File: config.mk
export PLATFORM = ihp-sg13g2
export DESIGN_NAME = decoder_3to8
export DESIGN_NICKNAME = d
export VERILOG_FILES = /design/src/rtl/decoder_pkg.sv /design/src/rtl/decoder_onehot.sv /design/src/rtl/decoder_3to8.sv
export SDC_FILE = /design/constraint.sdc
export NUM_CORES = 1
export LEC_CHECK = 0
export ABC_AREA = 1
export BUFFER_PORTS_ARGS = -buffer_cell sg13g2_buf_4
export CAP_MARGIN = 20
export CORE_AREA = 24 24 87 90
export CTS_CLUSTER_SIZE = 8
export DETAILED_ROUTE_END_ITERATION = 10
export DIE_AREA = 0 0 111 114
export GPL_TIMING_DRIVEN = 0
export HOLD_SLACK_MARGIN = 0.02
export SLEW_MARGIN = 20
export SYNTH_ARGS = -nofsm -noshare
export SYNTH_HDL_FRONTEND = slang
export SYNTH_SLANG_ARGS = --single-unit
File: constraint.sdc
create_clock -name clk -period 0.8 [get_ports clk]
set_clock_uncertainty 0.15 [all_clocks]
set_input_delay 0.12 -clock clk [delete_from_list [all_inputs] [get_ports clk]]
set_output_delay 0.12 -clock clk [all_outputs]
set_load 0.05 [all_outputs]
File: src/rtl/decoder_pkg.sv
`default_nettype none
// ============================================================================
// Module      : decoder_pkg
// Description : Shared constants and helpers for the registered binary-to-
//               one-hot decoder. Provides the default select width, the
//               output-width derivation (2**w) and the all-inactive output
//               pattern for either polarity.
// Ports       : none (package)
// Revision    : 1.0 - initial release
// ============================================================================
package decoder_pkg;

    // Reference build select width.
    localparam int DEFAULT_IN_W = 3;

    // Widest supported output; the inactive helper is built at this width
    // and sliced down by the user.
    localparam int MAX_OUT_W = 64;

    // Output width is fully determined by the select width.
    function automatic int out_width(input int w);
        return 1 << w;
    endfunction

    // Pattern driven when nothing is selected: all zeros for active-high
    // outputs, all ones for active-low outputs.
    function automatic logic [MAX_OUT_W-1:0] all_inactive(input int active_low);
        return (active_low != 0) ? {MAX_OUT_W{1'b1}} : {MAX_OUT_W{1'b0}};
    endfunction

endpackage : decoder_pkg
`default_nettype wire

File: src/rtl/decoder_onehot.sv
`default_nettype none
// ============================================================================
// Module      : decoder_onehot
// Description : Purely combinational binary-to-one-hot decoder. Bit k of the
//               output is set exactly when the select equals k.
// Ports       : sel    [IN_W-1:0]  in  - binary select, MSB first
//               onehot [OUT_W-1:0] out - one-hot decode of sel
// Revision    : 1.0 - initial release
// ============================================================================
module decoder_onehot
    import decoder_pkg::*;
#(
    parameter int IN_W  = DEFAULT_IN_W,
    parameter int OUT_W = out_width(IN_W)
) (
    input  logic [IN_W-1:0]  sel,
    output logic [OUT_W-1:0] onehot
);

    always_comb begin
        onehot = '0;
        for (int k = 0; k < OUT_W; k++) begin
            onehot[k] = (sel == IN_W'(k));
        end
    end

endmodule : decoder_onehot
`default_nettype wire

File: src/rtl/decoder_3to8.sv
`default_nettype none
// ============================================================================
// Module      : decoder_3to8
// Description : Registered binary-to-one-hot select decoder. The select is
//               decoded combinationally, optionally inverted for active-low
//               fan-out, and registered together with a valid strobe. When
//               en is low the output returns to the all-inactive pattern
//               (the previous decode is deliberately not held).
// Ports       : clk           in  - rising-edge clock
//               rst           in  - asynchronous active-high reset
//               en            in  - decode enable, sampled on clk
//               I [IN_W-1:0]  in  - binary select, I[IN_W-1] is the MSB
//               O [OUT_W-1:0] out - registered one-hot (or one-cold) decode
//               valid         out - high when O holds a decode of a sampled I
// Revision    : 1.0 - initial release
// ============================================================================
module decoder_3to8
    import decoder_pkg::*;
#(
    parameter int IN_W       = DEFAULT_IN_W,
    parameter int ACTIVE_LOW = 0
) (
    input  logic                      clk,
    input  logic                      rst,
    input  logic                      en,
    input  logic [IN_W-1:0]           I,
    output logic [out_width(IN_W)-1:0] O,
    output logic                      valid
);

    localparam int OUT_W = out_width(IN_W);

    localparam logic [MAX_OUT_W-1:0] INACTIVE_FULL = all_inactive(ACTIVE_LOW);
    localparam logic [OUT_W-1:0]     INACTIVE      = INACTIVE_FULL[OUT_W-1:0];

    logic [OUT_W-1:0] onehot;
    logic [OUT_W-1:0] out_d;
    logic [OUT_W-1:0] out_q;
    logic             valid_d;
    logic             valid_q;

    decoder_onehot #(
        .IN_W  (IN_W),
        .OUT_W (OUT_W)
    ) u_onehot (
        .sel    (I),
        .onehot (onehot)
    );

    // Next-state: a disabled cycle forces the idle pattern so that
    // downstream selects never see a stale decode.
    always_comb begin
        out_d   = INACTIVE;
        valid_d = 1'b0;
        if (en) begin
            out_d   = (ACTIVE_LOW != 0) ? ~onehot : onehot;
            valid_d = 1'b1;
        end
    end

    always_ff @(posedge clk or posedge rst) begin
        if (rst) begin
            out_q   <= INACTIVE;
            valid_q <= 1'b0;
        end else begin
            out_q   <= out_d;
            valid_q <= valid_d;
        end
    end

    assign O     = out_q;
    assign valid = valid_q;

    // Active bits are found by XOR with the idle pattern, which makes both
    // checks polarity-independent.
    a_onehot_or_idle : assert property (
        @(posedge clk) disable iff (rst) $onehot0(out_q ^ INACTIVE)
    );

    a_valid_consistent : assert property (
        @(posedge clk) disable iff (rst) (valid_q == (out_q != INACTIVE))
    );

endmodule : decoder_3to8
`default_nettype wire

==> results of run 1 <==
-- state kept, by name, summed over array words and instances, names as in the netlist --
name,count
O,8
valid,1
-- final cells by class --
class                           instances  share of cell area
Clock buffer                            3             0.03261
Clock inverter                          1            0.006522
Inverter                                4             0.03696
Multi-Input combinational cell         14              0.1435
Sequential cell                         9              0.5283
Timing Repair Buffer                   15              0.2522
-- worst max path at each step --
stage | start | end | slack (ns) | cells past startpoint
after floorplan | rst | O[0] | 0.22 | 1
after global placement | rst | O[6] | 0.11 | 2
after detailed placement | rst | O[6] | 0.02 | 3
after CTS | O[7] | O[7] | 0.06 | 1
after global routing | O[3] | O[3] | 0.02 | 1
final | O[4] | O[4] | 0.07 | 1
-- metal layers --
metal / vias to the layer above / GRT usage / wire (um)
Metal1: 124 / - / -
Metal2: 92 / 0.04281 / 637
Metal3: 0 / 0.02103 / 497
Metal4: 0 / 0 / 0
Metal5: - / 0 / 0
-- stage by stage --
| stage | area, um2 | utilization | total power [uW] | worst slack [ns] |
|---|---|---|---|---|
| finish | 834.6 | 0.2195 | 864.8 | 0.07033 |
| global route | 834.6 | 0.2195 | 901.9 | 0.02406 |
| CTS | 834.6 | 0.2195 | 870.5 | 0.06155 |
| detailed placement | 802.0 | 0.2109 | 707.6 | 0.02153 |
| global placement | 794.7 | 0.2090 | 704.6 | 0.1125 |
| floorplan | 591.5 | - | 667.5 | 0.2185 |
-- report_power, final --
| part | internal [uW] | total [uW] | switching (uW) |
|---|---|---|---|
| Sequential | 618 | 620 | 2.10 |
| Combinational | 30.2 | 76.8 | 46.5 |
| Clock | 78.0 | 168 | 89.6 |
| Total | 726 | 865 | 138 |
-- kinds of logic after synthesis --
| group | Yosys count | synth area share |
|---|---|---|
| flops | 9 | 0.7454 |
| buf+inv | 4 | 0.05215 |
| simple gates | 14 | 0.2025 |
-- layout by cell type (no fill, tap or decap), drive strengths merged --
master  Yosys  final
dfrbpq      9      9
nand2       6      6
nor2        8      8
buf         0     18
inv         4      5
==> metrics.log, run 1 <==
INFO  metric violations = negative hold slack
INFO  metric critPathCaptureType = output pin
INFO  metric hp-start = en
INFO  metric grt_setup_unrepaired = false
INFO  metric critPathSlowestCell = sg13g2_dfrbpq_1
INFO  metric timing.fmax = 1.370 GHz
INFO  metric io_pins = 15
INFO  metric die_height = 114 um
INFO  metric via_count_of_the_first_global_routing_pass = 257
INFO  metric cts_root_buf = sg13g2_buf_2
INFO  metric antenna_cells = 0
INFO  metric tritoncts = built
INFO  metric route.detailed.wl_per_inst = 24.65 um
INFO  metric detailroute.via_count = 216
INFO  metric post-cts-setup-buffers = 0
INFO  metric min_delay_path_depth = 1
INFO  metric antenna_found_initial = 0
INFO  metric smallest_hold_slack = -0.09210 ns
INFO  metric die-width = 111 um
INFO  metric max_slew.worst_pin.slew = 0.2096 ns
INFO  metric final-seq-area = 440.9 um2
INFO  metric largest_net_degree_at_the_start_of_global_routing = 9
INFO  metric average_via_count_per_standard_cell = 4.696
INFO  metric yosysMostFrequentCell = sg13g2_dfrbpq_1
INFO  metric ctsResizeCount = 0
INFO  metric grt_first_pass_wirelength = 1764 um
INFO  metric total_leakage_power = 0.1881 uW
INFO  metric net_total_in_the_final_layout = 53
INFO  metric fanout_violations = 0
INFO  metric postSynthAreaPerCell = 21.91 um2
INFO  metric maxSlewHeadroom = 0.9164
INFO  metric cp_top_family = flip-flops
INFO  metric worst_hold_path_type = input pin to flip-flop
INFO  metric crit_arrival = 0.46 ns
INFO  metric path_clk_slew = 0.05 ns
INFO  metric die_area = 12650 um2
INFO  metric timing.critical_path.buf_inv = 1
INFO  metric drt_pre_antenna_iters = 2
INFO  metric grt.total_usage = 0.01520
INFO  metric finalHoldViolCount = 9
INFO  metric globalRoute.totalOverflow = 0
INFO  metric whs_endpoint = valid
INFO  metric clock_sink_total = 9
INFO  metric multiInputGateArea = 119.8 um2
INFO  metric critical_path.max_fanout = 1
INFO  metric critical_path_required_time = 0.53 ns
INFO  metric detail_route.drc_violations = 0
INFO  metric synth_largest_type_area_fraction = 0.7454
INFO  metric antenna_left = 0
INFO  metric tapcell.inserted = 0
INFO  metric path_cells = buf_4
INFO  metric postSynthCellCount = 27
INFO  metric initial_utilization = 0.1555
INFO  metric synth.largest_area_cell = sg13g2_dfrbpq_1
INFO  metric area.growth.synth_to_final = 41.10%
INFO  metric result_of_the_run = finished, violations left
INFO  metric post_synth_instance_area = 591.5 um2
INFO  metric final-instance-count-excl-fill = 46
INFO  metric htreeDepth = 1
INFO  metric row_count = 16
INFO  metric place.detailed.instances = 42
INFO  metric fillerInstances = 279
INFO  metric fin_setup_tns = 0 ns
INFO  metric layout_min_cycle_time = 0.7297 ns
INFO  metric critPathMaxStageDelay = 0.18 ns
INFO  metric place_hpwl = 959.9 um
INFO  metric fin_crit_sh = 0.9121
INFO  metric synth.top_cells.by_count = sg13g2_dfrbpq_1 (9), sg13g2_nor2_1 (8), sg13g2_nand2_2 (5)
INFO  metric setup_viol_count_final = 0
INFO  metric routabilityCongestion = 0.4909
INFO  metric yosys_most_used_dff = sg13g2_dfrbpq_1
INFO  metric fp.coreArea = 3803 um2
INFO  metric synth_cell_type_count = 7
INFO  metric timing.critical_path.from_type = flip-flop
INFO  metric cts_inserted_buffers = 3
INFO  metric portion_of_the_post_synthesis_area_used_by_sequential_elements = 0.7454
INFO  metric yosys_register_bits = 9
INFO  metric synth.top_cells.by_area = sg13g2_dfrbpq_1 (75%), sg13g2_nor2_1 (9.8%), sg13g2_nand2_2 (9.2%)
INFO  metric final_layout_size_suffix_gt1_frac = 0.5435
INFO  metric detail_route.iter0.violations = 47
INFO  metric synthesis.nets = 33
INFO  metric buffer_ports.inserted = 14
INFO  metric p_per_area = 1036 nW/um2
INFO  metric detail_route.wirelength = 1134 um
INFO  metric power.ir.vdd_worst = 0.0007041 V
INFO  metric yosysWarnings = 1
INFO  metric timing.setup.critical_path_class = flip-flop to output pin
INFO  metric ctsLongestPathBuffers = 2
INFO  metric finalMaxSlewViolations = 0
INFO  metric cap_violations = 0
No activity file was read; power rests on OpenSTA's default activity.
==> inputs of run 2 (changes only) <==
--- a/config.mk
+++ b/config.mk
@@ -9,6 +9,7 @@
 export BUFFER_PORTS_ARGS = -buffer_cell sg13g2_buf_4
 export CAP_MARGIN = 20
 export CORE_AREA = 24 24 87 90
+export CTS_BUF_LIST = sg13g2_buf_4 sg13g2_buf_8 sg13g2_buf_16
 export CTS_CLUSTER_SIZE = 8
 export DETAILED_ROUTE_END_ITERATION = 10
 export DIE_AREA = 0 0 111 114
==> constraint.sdc (replaced) <==
create_clock -name clk -period 0.84 [get_ports clk]
set_clock_uncertainty 0.15 [all_clocks]
set_input_delay 0.126 -clock clk [delete_from_list [all_inputs] [get_ports clk]]
set_output_delay 0.126 -clock clk [all_outputs]
set_load 0.05 [all_outputs]
==> run 2 against run 1 <==
Compared with the run above:
- the flow still finishes with violations (negative hold slack)
- utilization increased by 2.5 points
- critical path depth increased by 4
- non-clock buffer count increased by 4
- count of clock-buffer cells in the layout unchanged
- first-iteration DRC count decreased by 4.3%
- cell area increased by 12%
- critical endpoint is now O[4]
- sequential power decreased by 4.4%
==> metrics.log, run 2 (same netlist as run 1, synthesis figures left out) <==
INFO  metric result_of_the_run = finished, violations left
INFO  metric violations = negative hold slack
INFO  metric grt.total_usage = 0.01611 (+0.0009039)
INFO  metric timing.setup.critical_path_class = input pin to flip-flop
INFO  metric detailroute.via_count = 227 (+5.1%)
INFO  metric hp-start = I[0]
INFO  metric globalRoute.busiestLayer = Metal2
INFO  metric fp.coreArea = 3803 um2 (unchanged)
INFO  metric largest_register_ffs = 8 (unchanged)
INFO  metric power.ir.vdd_worst = 0.0007019 V (-0.31%)
INFO  metric layout_common_cells = sg13g2_buf_4 (16), sg13g2_dfrbpq_1 (9), sg13g2_nand2_2 (5)
INFO  metric routabilityCongestion = 0.4909 (unchanged)
INFO  metric cap_violations = 0 (unchanged)
INFO  metric globalRoute.totalOverflow = 0 (unchanged)
INFO  metric io_pins = 15 (unchanged)
INFO  metric fanout_violations = 0 (unchanged)
INFO  metric die_area = 12650 um2 (unchanged)
INFO  metric p_per_area = 967.9 nW/um2 (-6.6%)
INFO  metric detail_route.wirelength = 1191 um (+5.0%)
INFO  metric max_slew.worst_pin.slew = 0.2077 ns (-0.001881 ns)
INFO  metric finalHoldViolCount = 4 (-5)
INFO  metric die_height = 114 um (unchanged)
INFO  metric grt_util_metal3 = 0.02074 (-0.0002842)
INFO  metric dpl-instance-area = 802.0 um2 (unchanged)
INFO  metric critical_path.max_fanout = 3 (+2)
INFO  metric timing.fmax = 1.233 GHz
INFO  metric average_via_count_per_standard_cell = 4.540 (-3.3%)
INFO  metric tritoncts = built
INFO  metric place_hpwl = 959.9 um (unchanged)
INFO  metric cp-startpoint = I[1]
INFO  metric fin_setup_tns = 0 ns (unchanged)
INFO  metric fillerInstances = 274 (-1.8%)
INFO  metric clock_sink_total = 9 (unchanged)
INFO  metric crit_arrival = 0.71 ns (+0.25 ns)
INFO  metric htreeDepth = 1 (unchanged)
INFO  metric largest_net_degree_at_the_start_of_global_routing = 9 (unchanged)
INFO  metric buffer_ports.inserted = 14 (unchanged)
INFO  metric timing.critical_path.from_type = input pin
INFO  metric grt_first_pass_wirelength = 1886 um (+6.9%)
INFO  metric initial_utilization = 0.1555 (unchanged)
INFO  metric tapcell.inserted = 0 (unchanged)
INFO  metric total_leakage_power = 0.1836 uW (-2.4%)
INFO  metric final_layout_size_suffix_gt1_frac = 0.5600 (+0.01652)
INFO  metric setup_viol_count_final = 0 (unchanged)
INFO  metric worst_hold_path_type = input pin to flip-flop
INFO  metric maxSlewHeadroom = 0.9172 (about the same)
INFO  metric drt_pre_antenna_iters = 2 (unchanged)
INFO  metric fin_crit_sh = 0.9657
INFO  metric via_count_of_the_first_global_routing_pass = 267 (+3.9%)
INFO  metric row_count = 16 (unchanged)
INFO  metric mostFrequentLayoutCell = sg13g2_buf_4
INFO  metric route.detailed.wl_per_inst = 23.82 um (-3.4%)
INFO  metric layout.cell_area.non_filler = 930.8 um2 (+12%)
INFO  metric antenna_cells = 0 (unchanged)
INFO  metric antenna_left = 0 (unchanged)
INFO  metric critical_path_required_time = 0.74 ns (+0.21 ns)
INFO  metric grtUsagemetal2 = 0.04744 (+0.004628)
INFO  metric die-width = 111 um (unchanged)
INFO  metric cts_inserted_buffers = 3 (unchanged)
INFO  metric smallest_hold_slack = -0.02354 ns (+0.06856 ns)
INFO  metric fraction_of_metal4_tracks_used_by_global_routing = 0 (unchanged)
INFO  metric detail_route.drc_violations = 0 (unchanged)
INFO  metric net_total_in_the_final_layout = 57 (+7.5%)
INFO  metric area.growth.synth_to_final = 57.36%
INFO  metric detail_route.iter0.violations = 45 (-4.3%)
INFO  metric grt_setup_unrepaired = false
INFO  metric layout_min_cycle_time = 0.8112 ns
INFO  metric cts_root_buf = sg13g2_buf_4
INFO  metric ctsLongestPathBuffers = 2 (unchanged)
INFO  metric critPathCaptureType = flip-flop
INFO  metric finalMaxSlewViolations = 0 (unchanged)
INFO  metric antenna_found_initial = 0 (unchanged)
INFO  metric path_clk_slew = 0.04 ns (about the same)
run 2: changes by cell type in the layout (fill, tap and decap cells not counted), sizes merged:
cell         delta
buf             -1
dlygate4sd2     +1
dlygate4sd3     +4
run 2: final cells by class:
| class | count | area (um2) | area share |
|---|---|---|---|
| clock buffers | 3 | 43.55 | 0.04678 |
| clock inverters | 1 | 5.443 | 0.005848 |
| inverters | 4 | 30.84 | 0.03314 |
| multi-input cells | 14 | 134.3 | 0.1442 |
| flip-flops and latches | 9 | 440.9 | 0.4737 |
| repair buffers | 19 | 275.8 | 0.2963 |
run 2: timing repair:
item	CTS	global route
hold endpoints to repair	9	6
endpoints found under the setup margin	0	7
setup buffers	0	0
hold buffers	6	1
gates resized for setup	0	5
run 2: worst max-delay path: stages:
cell	delay (ns)
sg13g2_buf_4	0.06
sg13g2_inv_2	0.03
sg13g2_dlygate4sd3_1	0.37
sg13g2_nand2_2	0.06
sg13g2_nor2_1	0.05
run 2: stage by stage:
step / hold slack (ns) / worst slack [ns] / total power [uW] / std cells / utilization
CTS: -0.003459 / 0.01197 / 912.2 / 52 / 0.2495
detailed placement: 0.08003 / 0.05553 / 673.9 / 42 / 0.2109
floorplan: 0.008230 / 0.2525 / 635.7 / 27 / -
global route: -0.01220 / 0.01599 / 941.0 / 50 / 0.2448
finish: -0.02354 / 0.02884 / 900.9 / 50 / 0.2448
global placement: 0.08010 / 0.1465 / 671.1 / 41 / 0.2090
run 2: layer usage:
metal | part of all wire | vias up | routed length [um]
Metal2 | 0.57 | 94 | 683
Metal4 | 0 | 0 | 0
Metal1 | - | 133 | -
Metal5 | 0 | - | 0
Metal3 | 0.43 | 0 | 508
run 2: power by group:
part | total [uW] | switching [uW] | internal, uW
clock | 222 | 87.3 | 134
combinational | 86.2 | 47.3 | 38.9
sequential | 593 | 1.99 | 591
run 2: worst paths after layout:
path / depth (start not counted) / to
worst min-delay path: 3 / O[1]
worst max-delay path: 5 / O[4]
max in group asynchronous: 3 / O[6]
min in group asynchronous: 2 / O[7]
==> inputs of run 3 (changes only) <==
--- a/config.mk
+++ b/config.mk
@@ -8,11 +8,11 @@
 export ABC_AREA = 1
 export BUFFER_PORTS_ARGS = -buffer_cell sg13g2_buf_4
 export CAP_MARGIN = 20
-export CORE_AREA = 24 24 87 90
+export CORE_AREA = 18 18 81 84
 export CTS_BUF_LIST = sg13g2_buf_4 sg13g2_buf_8 sg13g2_buf_16
 export CTS_CLUSTER_SIZE = 8
 export DETAILED_ROUTE_END_ITERATION = 10
-export DIE_AREA = 0 0 111 114
+export DIE_AREA = 0 0 99 102
 export GPL_TIMING_DRIVEN = 0
 export HOLD_SLACK_MARGIN = 0.02
 export SLEW_MARGIN = 20
==> constraint.sdc (replaced) <==
create_clock -name clk -period 0.8 [get_ports clk]
set_clock_uncertainty 0.15 [all_clocks]
set_input_delay 0.12 -clock clk [delete_from_list [all_inputs] [get_ports clk]]
set_output_delay 0.12 -clock clk [all_outputs]
set_load 0.05 [all_outputs]
==> run 3 against run 2 <==
Compared with the run above:
- the run still ends with negative hold slack unresolved
- cell count is 4.0% lower
- cell area decreased by 5.3%
- combinational power decreased by 7.9%
- global-route usage rose by 0.26 points
- clock power is 6% higher
- wire length shrank 13%
- first-iteration DRC count decreased by 80%
- critical path type unchanged
- largest cell class unchanged
- largest power group unchanged
- highest routed layer is now Metal4
==> metrics.log, run 3 (same netlist as run 1, synthesis figures left out) <==
INFO  metric tapcell.inserted = 0 (unchanged)
INFO  metric detailroute.via_count = 211 (-7.0%)
INFO  metric die_area = 10100 um2 (-20%)
INFO  metric critPathCaptureType = flip-flop
INFO  metric max_slew.worst_pin.slew = 0.2069 ns (-0.0008292 ns)
INFO  metric timing.critical_path.from_type = input pin
INFO  metric critical_path_required_time = 0.70 ns (-0.04 ns)
INFO  metric antenna_cells = 0 (unchanged)
INFO  metric net_total_in_the_final_layout = 55 (-3.5%)
INFO  metric timing.setup.critical_path_class = input pin to flip-flop
INFO  metric drt_pre_antenna_iters = 2 (unchanged)
INFO  metric dr_wl_metal3 = 484 um (-4.7%)
INFO  metric finalHoldViolCount = 8 (+4)
INFO  metric grt_util_metal3 = 0.02713 (+0.006383)
INFO  metric fin_setup_tns = 0 ns (unchanged)
INFO  metric crit_arrival = 0.68 ns (-0.03 ns)
INFO  metric row_count = 17 (+1)
INFO  metric detail_route.iter0.violations = 9 (-80%)
INFO  metric routabilityCongestion = 0.4582 (-6.7%)
INFO  metric critical_path.max_fanout = 3 (unchanged)
INFO  metric cap_violations = 0 (unchanged)
INFO  metric fraction_of_metal4_tracks_used_by_global_routing = 0 (unchanged)
INFO  metric layout_min_cycle_time = 0.7864 ns
INFO  metric initial_utilization = 0.1475 (-0.008023)
INFO  metric smallest_hold_slack = -0.09693 ns (-0.07340 ns)
INFO  metric total_leakage_power = 0.1987 uW (+8.2%)
INFO  metric setup_viol_count_final = 0 (unchanged)
INFO  metric finalMaxSlewViolations = 0 (unchanged)
INFO  metric p_per_area = 1062 nW/um2 (+9.8%)
INFO  metric layout_common_cells = sg13g2_buf_4 (17), sg13g2_dfrbpq_1 (9), sg13g2_nor2_1 (7)
INFO  metric clock_sink_total = 9 (unchanged)
INFO  metric final_layout_size_suffix_gt1_frac = 0.5625 (+0.002500)
INFO  metric globalRoute.busiestLayer = Metal2
INFO  metric route.detailed.wl_per_inst = 21.60 um (-9.3%)
INFO  metric mostFrequentLayoutCell = sg13g2_buf_4
INFO  metric timing.fmax = 1.272 GHz
INFO  metric report.power.total = 936.9 uW (+4.0%)
INFO  metric buffer_ports.inserted = 14 (unchanged)
INFO  metric cts_inserted_buffers = 3 (unchanged)
INFO  metric cts_root_buf = sg13g2_buf_4
INFO  metric grt_setup_unrepaired = false
INFO  metric place_hpwl = 862.5 um (-10%)
INFO  metric crit_path_end = O[0]
INFO  metric detail_route.drc_violations = 0 (unchanged)
INFO  metric multiInputGateArea = 127.0 um2 (-5.4%)
INFO  metric fp.coreArea = 4010 um2 (+5.4%)
INFO  metric final-seq-area = 440.9 um2 (unchanged)
INFO  metric via_count_of_the_first_global_routing_pass = 263 (-1.5%)
INFO  metric average_via_count_per_standard_cell = 4.396 (-3.2%)
INFO  metric metal4RoutedLength = 19 um (+19 um)
INFO  metric fillerInstances = 294 (+7.3%)
INFO  metric maxSlewHeadroom = 0.9175 (about the same)
INFO  metric violations = negative hold slack
INFO  metric grt.total_usage = 0.01867 (+0.002564)
INFO  metric die_height = 102 um (-11%)
INFO  metric ctsLongestPathBuffers = 2 (unchanged)
INFO  metric die-width = 99 um (-11%)
INFO  metric htreeDepth = 1 (unchanged)
INFO  metric fin_crit_sh = 0.9829
INFO  metric power.ir.vdd_worst = 0.001898 V (+170%)
INFO  metric fanout_violations = 0 (unchanged)
INFO  metric tritoncts = built
INFO  metric largest_net_degree_at_the_start_of_global_routing = 9 (unchanged)
INFO  metric hp-start = en
INFO  metric grtUsagemetal2 = 0.04984 (+0.002400)
INFO  metric path_clk_slew = 0.04 ns (about the same)
INFO  metric area.growth.synth_to_final = 49.08%
INFO  metric cp-startpoint = I[1]
INFO  metric largest_register_ffs = 8 (unchanged)
INFO  metric grt_first_pass_wirelength = 1692 um (-10%)
INFO  metric antenna_found_initial = 0 (unchanged)
INFO  metric io_pins = 15 (unchanged)
INFO  metric detail_route.wirelength = 1037 um (-13%)
INFO  metric antenna_left = 0 (unchanged)
INFO  metric post_cts_hold_buffer_count = 2 (-4)
INFO  metric result_of_the_run = finished, violations left
INFO  metric globalRoute.totalOverflow = 0 (unchanged)
INFO  metric route.layer.metal2.wl = 533 um (-22%)
INFO  metric worst_hold_path_type = input pin to flip-flop
## run 3: repair_timing
action,4_1_cts,5_1_grt
endpoints found under the setup margin,0,2
endpoints found under the hold margin,9,8
setup buffers,0,1
gates resized for setup,0,2
## run 3: report_power, final
| group | switching (uW) | internal, uW | total, uW |
|---|---|---|---|
| registers | 2.17 | 621 | 623 |
| clock network | 93.5 | 141 | 235 |
| logic | 46.7 | 32.7 | 79.4 |
| total | 142 | 794 | 937 |
## run 3: worst min-delay path by stage
| stage | slack, ns | cells after the start | to |
|---|---|---|---|
| final | -0.1 | 1 | valid |
| after CTS | -0.10 | 1 | valid |
| after global placement | 0.07 | 1 | valid |
| after floorplan | 0.002 | 0 | valid |
| after detailed placement | 0.07 | 1 | valid |
| after global routing | -0.11 | 1 | valid |
## run 3: final cells by class
type                            instances  area share
Sequential cell                         9      0.5000
Timing Repair Buffer                   17      0.2654
Clock inverter                          1    0.006173
Clock buffer                            3     0.04938
Multi-Input combinational cell         14      0.1440
Inverter                                4     0.03498
## run 3: routing by layer
metal,vias up,part of all wire
Metal5,-,0
Metal4,0,0.018
Metal3,2,0.47
Metal2,79,0.51
Metal1,130,-
## run 3: stage by stage
stage / cell area (um2) / utilization / worst slack [ns] / std cells / hold WS (ns)
finish: 881.8 / 0.2199 / 0.01364 / 48 / -0.09693
floorplan: 591.5 / - / 0.2185 / 27 / 0.002230
detailed placement: 802.0 / 0.2000 / 0.02245 / 42 / 0.07477
CTS: 883.6 / 0.2204 / 0.01631 / 48 / -0.1011
global placement: 794.7 / 0.1982 / 0.1115 / 41 / 0.07498
global route: 881.8 / 0.2199 / 0.004333 / 48 / -0.1084
## run 3: critical path, cell delays in order
cell	delay, ns
sg13g2_buf_4	0.07
sg13g2_inv_2	0.04
sg13g2_nand2_2	0.06
sg13g2_nor2_2	0.04
sg13g2_dlygate4sd3_1	0.36
